--- src/rtl/fwd_pkg.sv ---
// fwd_pkg: shared types and constants for the EX-stage forwarding/stall unit.
//   - FWD_SEL_* : 3-to-1 operand mux select encoding (2'b11 is never driven)
//   - REG_ZERO  : hard-wired zero register, never a forwarding source
//   - slot_t    : per-stage shadow of the destination/source register info
package fwd_pkg;

  localparam int FWD_REG_ADDR_W = 5;
  localparam int FWD_SEL_W      = 2;

  localparam logic [FWD_SEL_W-1:0] FWD_SEL_REG = 2'b00;  // register-file value
  localparam logic [FWD_SEL_W-1:0] FWD_SEL_WB  = 2'b01;  // MEM/WB result
  localparam logic [FWD_SEL_W-1:0] FWD_SEL_MEM = 2'b10;  // EX/MEM result

  localparam logic [FWD_REG_ADDR_W-1:0] REG_ZERO = 5'd0;

  typedef struct packed {
    logic                      valid;
    logic [FWD_REG_ADDR_W-1:0] rs;
    logic [FWD_REG_ADDR_W-1:0] rt;
    logic                      uses_rs;
    logic                      uses_rt;
    logic [FWD_REG_ADDR_W-1:0] dst;
    logic                      reg_write;
    logic                      mem_read;
  } slot_t;

  // An empty pipeline slot; fields other than valid are don't-care.
  localparam slot_t SLOT_BUBBLE = '{
    valid: 1'b0, rs: 5'd0, rt: 5'd0, uses_rs: 1'b0, uses_rt: 1'b0,
    dst: 5'd0, reg_write: 1'b0, mem_read: 1'b0
  };

  // True when a slot produces a register value that may be forwarded to src.
  function automatic logic slot_writes(input slot_t s, input logic [FWD_REG_ADDR_W-1:0] src);
    return s.valid && s.reg_write && (s.dst != REG_ZERO) && (s.dst == src);
  endfunction

endpackage

--- src/rtl/fwd_match.sv ---
// fwd_match: priority compare for one EX operand against the MEM and WB slots.
// Ports:
//   ex_slot  - instruction currently in EX
//   mem_slot - instruction currently in MEM (youngest producer, highest priority)
//   wb_slot  - instruction currently in WB
//   use_rt   - 0: compare operand rs, 1: compare operand rt
//   sel      - operand mux select (FWD_SEL_REG / FWD_SEL_WB / FWD_SEL_MEM)
module fwd_match
  import fwd_pkg::*;
#(
  parameter int SEL_W = 2
) (
  input  slot_t            ex_slot,
  input  slot_t            mem_slot,
  input  slot_t            wb_slot,
  input  logic             use_rt,
  output logic [SEL_W-1:0] sel
);

  logic [FWD_REG_ADDR_W-1:0] src_s;
  logic                      uses_s;

  // Pick which EX source register this instance compares.
  always_comb begin
    src_s  = ex_slot.rs;
    uses_s = ex_slot.uses_rs;
    if (use_rt) begin
      src_s  = ex_slot.rt;
      uses_s = ex_slot.uses_rt;
    end else begin
      src_s  = ex_slot.rs;
      uses_s = ex_slot.uses_rs;
    end
  end

  // MEM beats WB so the youngest producer of a register wins.
  always_comb begin
    sel = FWD_SEL_REG;
    if (!(ex_slot.valid && uses_s)) begin
      sel = FWD_SEL_REG;
    end else if (slot_writes(mem_slot, src_s)) begin
      sel = FWD_SEL_MEM;
    end else if (slot_writes(wb_slot, src_s)) begin
      sel = FWD_SEL_WB;
    end else begin
      sel = FWD_SEL_REG;
    end
  end

endmodule

--- src/rtl/fwd_ctrl_unit.sv ---
// fwd_ctrl_unit: forwarding-select and load-use stall control for the 5-stage
// MIPS pipeline. Keeps a shadow EX/MEM/WB copy of register info per stage.
// Ports:
//   clk, rst_n            - clock (rising edge), asynchronous active-low reset
//   id_*                  - decoded info of the instruction in ID
//   flush                 - kill the ID instruction (taken branch/jump)
//   ex_fwd_a_sel/_b_sel   - EX operand A/B mux selects
//   stall                 - hold PC and IF/ID, insert a bubble into EX
//   stall_cnt, fwd_cnt    - saturating perf counters, only when the macro
//                           FWD_PERF_CNT_EN is defined
module fwd_ctrl_unit
  import fwd_pkg::*;
#(
  parameter int REG_ADDR_W = 5,
  parameter int SEL_W      = 2,
  parameter int CNT_W      = 32
) (
  input  logic                  clk,
  input  logic                  rst_n,
  input  logic                  id_valid,
  input  logic [REG_ADDR_W-1:0] id_rs,
  input  logic [REG_ADDR_W-1:0] id_rt,
  input  logic                  id_uses_rs,
  input  logic                  id_uses_rt,
  input  logic [REG_ADDR_W-1:0] id_dst,
  input  logic                  id_reg_write,
  input  logic                  id_mem_read,
  input  logic                  flush,
`ifdef FWD_PERF_CNT_EN
  output logic [CNT_W-1:0]      stall_cnt,
  output logic [CNT_W-1:0]      fwd_cnt,
`endif
  output logic [SEL_W-1:0]      ex_fwd_a_sel,
  output logic [SEL_W-1:0]      ex_fwd_b_sel,
  output logic                  stall
);

  slot_t ex_r;
  slot_t mem_r;
  slot_t wb_r;
  slot_t id_slot_s;
  logic  stall_s;

  // Pack the ID-stage fields into a slot.
  always_comb begin
    id_slot_s.valid     = id_valid;
    id_slot_s.rs        = id_rs;
    id_slot_s.rt        = id_rt;
    id_slot_s.uses_rs   = id_uses_rs;
    id_slot_s.uses_rt   = id_uses_rt;
    id_slot_s.dst       = id_dst;
    id_slot_s.reg_write = id_reg_write;
    id_slot_s.mem_read  = id_mem_read;
  end

  // Load-use hazard: one bubble; flush overrides since the ID instruction dies.
  always_comb begin
    stall_s = 1'b0;
    if (id_valid && !flush && ex_r.valid && ex_r.mem_read && (ex_r.dst != REG_ZERO)) begin
      stall_s = (id_uses_rs && (id_rs == ex_r.dst)) || (id_uses_rt && (id_rt == ex_r.dst));
    end else begin
      stall_s = 1'b0;
    end
  end

  assign stall = stall_s;

  // Shadow pipeline advance; a stall or flush injects a bubble into EX.
  always_ff @(posedge clk or negedge rst_n) begin
    if (!rst_n) begin
      ex_r  <= SLOT_BUBBLE;
      mem_r <= SLOT_BUBBLE;
      wb_r  <= SLOT_BUBBLE;
    end else begin
      wb_r  <= mem_r;
      mem_r <= ex_r;
      if (!stall_s && !flush) begin
        ex_r <= id_slot_s;
      end else begin
        ex_r <= SLOT_BUBBLE;
      end
    end
  end

  fwd_match #(.SEL_W(SEL_W)) u_match_a (
    .ex_slot  (ex_r),
    .mem_slot (mem_r),
    .wb_slot  (wb_r),
    .use_rt   (1'b0),
    .sel      (ex_fwd_a_sel)
  );

  fwd_match #(.SEL_W(SEL_W)) u_match_b (
    .ex_slot  (ex_r),
    .mem_slot (mem_r),
    .wb_slot  (wb_r),
    .use_rt   (1'b1),
    .sel      (ex_fwd_b_sel)
  );

`ifdef FWD_PERF_CNT_EN
  localparam logic [CNT_W-1:0] CNT_MAX = {CNT_W{1'b1}};
  localparam logic [CNT_W-1:0] CNT_ONE = {{(CNT_W-1){1'b0}}, 1'b1};

  // Saturating event counters for stalls and forwarded cycles.
  always_ff @(posedge clk or negedge rst_n) begin
    if (!rst_n) begin
      stall_cnt <= {CNT_W{1'b0}};
      fwd_cnt   <= {CNT_W{1'b0}};
    end else begin
      if (stall_s && (stall_cnt != CNT_MAX)) begin
        stall_cnt <= stall_cnt + CNT_ONE;
      end else begin
        stall_cnt <= stall_cnt;
      end
      if (((ex_fwd_a_sel != FWD_SEL_REG) || (ex_fwd_b_sel != FWD_SEL_REG)) && (fwd_cnt != CNT_MAX)) begin
        fwd_cnt <= fwd_cnt + CNT_ONE;
      end else begin
        fwd_cnt <= fwd_cnt;
      end
    end
  end
`endif

endmodule

--- config.mk ---
export PLATFORM = ihp-sg13g2
export DESIGN_NAME = fwd_ctrl_unit
export DESIGN_NICKNAME = d
export VERILOG_FILES = /design/src/rtl/fwd_pkg.sv /design/src/rtl/fwd_match.sv /design/src/rtl/fwd_ctrl_unit.sv
export SDC_FILE = /design/constraint.sdc
export NUM_CORES = 1
export LEC_CHECK = 0
export BUFFER_PORTS_ARGS = -buffer_cell sg13g2_buf_4
export CORE_MARGIN = 20
export CORE_UTILIZATION = 59
export DETAILED_ROUTE_END_ITERATION = 6
export GPL_ROUTABILITY_DRIVEN = 0
export GPL_TIMING_DRIVEN = 0
export PLACE_DENSITY = 0.86
export SYNTH_ARGS = -nofsm -noshare
export SYNTH_HDL_FRONTEND = slang
export SYNTH_SLANG_ARGS = --single-unit
export TNS_END_PERCENT = 5
--- constraint.sdc ---
create_clock -name clk -period 2.05 [get_ports clk]
set_clock_uncertainty 0.1 [all_clocks]
set_input_delay 0.205 -clock clk [delete_from_list [all_inputs] [get_ports clk]]
set_output_delay 0.205 -clock clk [all_outputs]
set_load 0.01 [all_outputs]
==> results of run 1 <==
## worst min path at each step
| stage | startpoint | endpoint | slack, ps |
|---|---|---|---|
| finish | id_rt[1] | ex_r[10] | 40 |
| global route | id_rt[0] | ex_r[9] | 7 |
| CTS | id_dst[2] | ex_r[4] | 2 |
| detailed placement | ex_r[1] | mem_r[1] | 90 |
| global placement | ex_r[1] | mem_r[1] | 80 |
| floorplan | ex_r[1] | mem_r[1] | 80 |
## metrics by stage
step	power [µW]	area [µm²]
final	1290	3470
after global routing	1330	3470
after CTS	1290	3360
after detailed placement	1050	3210
after global placement	1050	3160
after floorplan	1000	2770
## cell usage after synthesis, drive strengths merged
master,n
a22oi,1
and3,2
buf,2
dfrbpq,34
inv,20
nand2,1
nand2b,3
nand3,4
nand4,2
nor2,24
nor3,2
nor4,8
o21ai,2
or4,1
xnor2,8
xor2,22
## cell families after synthesis
family                 share of synthesized area
buffers and inverters                     0.0609
AO/OA/AOI/OAI                             0.0105
XOR/XNOR                                   0.157
flip-flops                                 0.602
AND/OR/NAND/NOR                            0.170
## registers in the layout, indices dropped and copies added, names as in the netlist
name   cells
wb_r       7
mem_r      7
ex_r      20
## per-layer routing
layer   routed length, µm  part of all wire  GRT usage  up-vias
Metal1                  -                 -          -      568
Metal2               2610              0.58      0.154      488
Metal3               1820              0.41     0.0765       12
Metal4                 39            0.0087          0        0
Metal5                  0                 0          0        -
## where the power goes
part           switching [µW]  internal [µW]
clock network             145           95.1
logic                    45.8           65.7
registers                18.7            923
## tightest hold or removal path, stage by stage
cell,delay (ps)
buf_4,60
inv_1,40
nor2_2,30
## cell type report
class,count,share of cell area
Buffer,2,0.0172
Clock buffer,9,0.0235
Clock inverter,6,0.00940
Inverter,20,0.0313
Multi-Input combinational cell,80,0.269
Sequential cell,34,0.480
Timing Repair Buffer,43,0.170
==> results.py, run 1 <==
metrics = {
    "outcome": {
        "outcome": "completed",
    },
    "timing": {
        "maxSlewHeadroom": 0.907,
        "hold_viol_final": 0,
        "drv_slew": 0,
        "timing.fmax_mhz": 529,
        "fin_crit_sh": 0.922,
        "finalCriticalPeriod_ps": 1890,
        "whs_ps": 35.2,
        "fin_ws_ps": 160,
        "worstMarginPinSlew_ps": 234,
        "fin_tns_setup_ps": 0,
        "drv_fanout": 0,
        "setup_viol": 0,
        "rsz0062_at_grt": "false",
    },
    "global_routing": {
        "grt_pass1_wl_um": 7000,
        "grt-ovfl-total": 0,
        "grt_pass1_vias": 1068,
        "grt_max_degree": 9,
        "antenna_found_initial": 0,
        "gr-usage-all-layers": 0.0550,
    },
    "placement": {
        "dpl_worst_slack_ps": 287,
        "port_buffers": 27,
        "dp.cells": 170,
        "hpwl_um": 3480,
    },
    "clock_tree": {
        "cts_max_level": 3,
        "cts_hold_buf": 2,
        "clk-insertion-delay-late_ps": 230,
        "tritoncts": "built",
        "cts_sinks": 34,
        "clock-root-buffer": "buf_2",
        "cts-buffers-inserted": 9,
        "cts_resized": 0,
        "cts.clk_slew.worst_paths_ps": 60,
        "cts_buffer_depth": 2,
        "post_cts.repair.setup_buffers": 0,
    },
    "yosys": {
        "ys_seq_area_frac": 0.602,
        "ys_ff_latch": 34,
        "synth_nets": 159,
        "synth_area_leaders": "dfrbpq_1 60%, xor2_1 12%, xnor2_1 4.2%",
        "synth_cells": 136,
        "syn-cell-area_um2": 2770,
        "synth_area_leader_cell": "dfrbpq_1",
        "synth_warnings": 1,
        "avgSynthCellArea_um2": 20.4,
        "synth_top_area_share": 0.602,
        "ys_types": 19,
    },
    "final_layout": {
        "area_growth_pct": 25.4,
        "seq_area_um2": 1670,
        "layout-drive-gt1-share": 0.258,
        "antenna-diode-count": 0,
        "layout_commonest_cell": "dfrbpq_1",
        "multi_input_area_um2": 934,
        "fin_util": 0.793,
        "fillerInstances": 150,
        "layout.cells.non_filler": 194,
        "final_cell_mix": "34 x dfrbpq_1, 28 x buf_4, 26 x inv_1",
        "fin_nets": 213,
    },
    "floorplan": {
        "rows": 17,
        "ios": 28,
        "nWellTaps": 0,
        "die_area_um2": 11800,
        "die_h_um": 109,
        "fp.coreArea_um2": 4380,
        "die_w_um": 109,
        "initial_core_util": 0.632,
    },
    "drt": {
        "dr_total_vias": 1068,
        "drtPass1Iterations": 4,
        "drtIter0Drc": 53,
        "ant_nets": 0,
        "drcViolationCount": 0,
        "wl_um": 4470,
        "routedWlPerCell_um": 23.0,
        "vias_per_cell": 5.51,
    },
    "worst_setup_path": {
        "timing.rr.end": "ex_r[14]",
        "critical-path-top-delay-family": "buffers and inverters",
        "crit_end": "ex_r[14]",
        "slowest_stage": "dlygate4sd3_1",
        "reg2reg_slack_ps": 290,
        "crit_path_max_fanout": 8,
        "crit_cells": 11,
        "worstPathCellList": "dlygate4sd3_1 -> buf_4 -> xor2_1 -> nor4_2 -> a22oi_1 -> o21ai_1 -> buf_4 -> buf_1 -> buf_16 -> buf_1 -> nor2_2",
        "critPathBufInv": 6,
        "critPathRequiredTime_ps": 2060,
        "reg2reg_depth": 9,
        "cp.arrival_ps": 1900,
        "path_class": "input port to flop",
        "end_kind": "flop",
        "critical_path.max_stage_delay_ps": 360,
        "crit_start": "id_rt[3]",
        "rr_startpoint": "ex_r[5]",
        "startpoint_type": "input port",
    },
    "min_path": {
        "hold_depth": 3,
        "hp-class": "input port to flop",
    },
    "power_and_ir_drop": {
        "power-per-cell-area_nw_per_um2": 372,
        "leakagePower_uw": 0.0876,
        "ir_worst_vdd_mv": 7.09,
    },
    "flow_run": {
        "maxCapViolCount": 0,
    },
}
(Power assumes the default switching activity.)
==> run 2, diff against run 1 <==
BUFFER_PORTS_ARGS = not set   (was -buffer_cell sg13g2_buf_4)
CORE_UTILIZATION = 60   (was 59)
DONT_BUFFER_PORTS = 1   (was not set)
PLACE_DENSITY = 0.8   (was 0.86)
==> run 2 against run 1 <==
  * Clock power is 2% higher
  * Worst setup slack better by 120 ps
  * Wire length is 5.7% higher
  * Sequential power hardly changed
  * Cell area is 4.7% lower
  * Global-route usage is 0.28 points higher
  * Count of clock-buffer cells in the layout stayed put
  * Sequential share of layout area is 2.4 points higher
  * Hold slack better by 74 ps
  * Die area is 1.1% lower
  * Combinational power is 7% lower
  * First-iteration DRC count is 23% lower
  * Highest routed layer unchanged
==> results.py, run 2 (same netlist as run 1, synthesis figures left out) <==
metrics = {
    "clock_tree": {
        "cts_resized": 0,
        "cts.clk_slew.worst_paths_ps": 60,
        "cts_buffer_depth": 2,
        "cts_max_level": 3,
        "tritoncts": "built",
        "cts_hold_buf": 22,
        "cts-buffers-inserted": 9,
        "clk-insertion-delay-late_ps": 220,
        "clock-root-buffer": "buf_2",
        "post_cts.repair.setup_buffers": 0,
        "cts_sinks": 34,
    },
    "final_layout": {
        "layout-drive-gt1-share": 0.127,
        "antenna-diode-count": 0,
        "fin_nets": 200,
        "regMostFlops": "ex_r",
        "area_growth_pct": 19.5,
        "largest_reg_flops": 20,
        "top_regs": "ex_r x20, mem_r x7, wb_r x7",
        "final_cell_mix": "34 x dfrbpq_1, 26 x inv_1, 23 x dlygate4sd3_1",
        "fin_util": 0.761,
        "layout_commonest_cell": "dfrbpq_1",
        "fillerInstances": 153,
    },
    "timing": {
        "worstMarginPinSlew_ps": 240,
        "drv_slew": 0,
        "fin_tns_setup_ps": 0,
        "rsz0062_at_grt": "false",
        "setup_viol": 0,
        "fin_ws_ps": 282,
        "timing.fmax_mhz": 566,
        "finalCriticalPeriod_ps": 1770,
        "hold_viol_final": 0,
        "fin_crit_sh": 0.862,
        "maxSlewHeadroom": 0.904,
        "drv_fanout": 0,
    },
    "power_and_ir_drop": {
        "p_sw_uw": 211,
        "switching_share": 0.164,
        "power-per-cell-area_nw_per_um2": 390,
        "clkPwrFrac": 0.190,
        "power.internal_uw": 1080,
        "power_frac_comb": 0.081,
        "power_uw": 1290,
        "leakagePower_uw": 0.0937,
        "ir_worst_vdd_mv": 3.79,
        "seqPwrFrac": 0.729,
    },
    "drt": {
        "routedWlPerCell_um": 26.1,
        "wl_um": 4720,
        "dr_wl_metal4_um": 292,
        "vias_per_cell": 6.02,
        "wl_metal2_um": 2490,
        "wl_metal3_um": 1950,
        "drtIter0Drc": 41,
        "highest_layer": "Metal4",
        "drtPass1Iterations": 4,
        "drcViolationCount": 0,
        "dr_total_vias": 1089,
        "ant_nets": 0,
    },
    "global_routing": {
        "grt_pass1_wl_um": 6960,
        "grt_max_degree": 25,
        "antenna_found_initial": 0,
        "grt_pass1_vias": 1087,
        "grt-ovfl-total": 0,
        "gr-usage-all-layers": 0.0578,
    },
    "floorplan": {
        "rows": 17,
        "fp.coreArea_um2": 4350,
        "die_w_um": 108,
        "nWellTaps": 0,
        "die_area_um2": 11600,
        "die_h_um": 108,
        "initial_core_util": 0.637,
        "ios": 28,
    },
    "worst_setup_path": {
        "critical_path.max_stage_delay_ps": 240,
        "slowest_stage": "dfrbpq_1",
        "crit_top_cell": "buf_1",
        "path_class": "flop to flop",
        "end_kind": "flop",
        "startpoint_type": "flop",
        "critPathRequiredTime_ps": 2040,
        "crit_path_max_fanout": 8,
        "worstPathCellList": "xor2_1 -> nor4_2 -> a22oi_1 -> o21ai_1 -> buf_4 -> buf_1 -> buf_16 -> buf_1 -> nor2_2",
        "cp.arrival_ps": 1760,
    },
    "placement": {
        "dpl_worst_slack_ps": 346,
        "port_buffers": 0,
        "hpwl_um": 3030,
    },
    "flow_run": {
        "maxCapViolCount": 0,
    },
    "min_path": {
        "hp-class": "flop to flop",
    },
    "outcome": {
        "outcome": "completed",
    },
}
run 2: cell count changes in the layout (fill, tap and decap cells not counted), sizes merged:
cell         previous run  this run
dlygate4sd3             9        23
buf                    45        18
run 2: through the flow:
| step | instance area, µm² | cells | hold WS (ps) |
|---|---|---|---|
| 2_1_floorplan | 2770 | 136 | 83.6 |
| 3_3_place_gp | 2770 | 136 | 84.3 |
| 3_5_place_dp | 2780 | 138 | 87.9 |
| 4_1_cts | 3260 | 175 | 2.65 |
| 5_1_grt | 3310 | 181 | 92.4 |
| 6_report | 3310 | 181 | 109 |
run 2: routing by layer:
metal | vias to the layer above | global-route usage
Metal1 | 545 | -
Metal2 | 504 | 0.160
Metal3 | 40 | 0.0810
Metal4 | 0 | 0
Metal5 | - | 0
run 2: path summary, 6_finish.rpt:
kind                          start  endpoint  slack (ps)  cells after the start
min reg2reg                mem_r[1]   wb_r[1]         110                      0
max in group asynchronous     rst_n  mem_r[4]        1020                      3
min                        mem_r[1]   wb_r[1]         110                      0
min in group asynchronous     rst_n  ex_r[16]         410                      1
max reg2reg                 ex_r[5]  ex_r[12]         280                      9
max                         ex_r[5]  ex_r[12]         280                      9
run 2: final cells by class:
| cell class | count | area (µm²) | area share |
|---|---|---|---|
| plain buffers | 2 | 59.9 | 0.0181 |
| clock inverters | 6 | 32.7 | 0.00987 |
| flip-flops and latches | 34 | 1670 | 0.503 |
| clock buffers | 9 | 81.6 | 0.0247 |
| inverters | 20 | 109 | 0.0329 |
| repair buffers | 30 | 426 | 0.129 |
| multi-input cells | 80 | 934 | 0.282 |
run 2: worst max-delay path: cells and delay by family, from the launching register on:
| kind | cells | cell delay, ps |
|---|---|---|
| buf+inv | 4 | 670 |
| simple gates | 2 | 250 |
| compound gates | 2 | 250 |
| flops | 1 | 240 |
| xor+xnor | 1 | 140 |
run 2: power by group through the flow:
| stage | logic [µW] | clock network [µW] | registers [µW] |
|---|---|---|---|
| final | 104 | 245 | 941 |
| after global routing | 112 | 272 | 943 |
| after CTS | 98.1 | 246 | 941 |
| after detailed placement | 63.9 | 0 | 955 |
| after global placement | 60.8 | 0 | 954 |
| after floorplan | 54.3 | 0 | 950 |
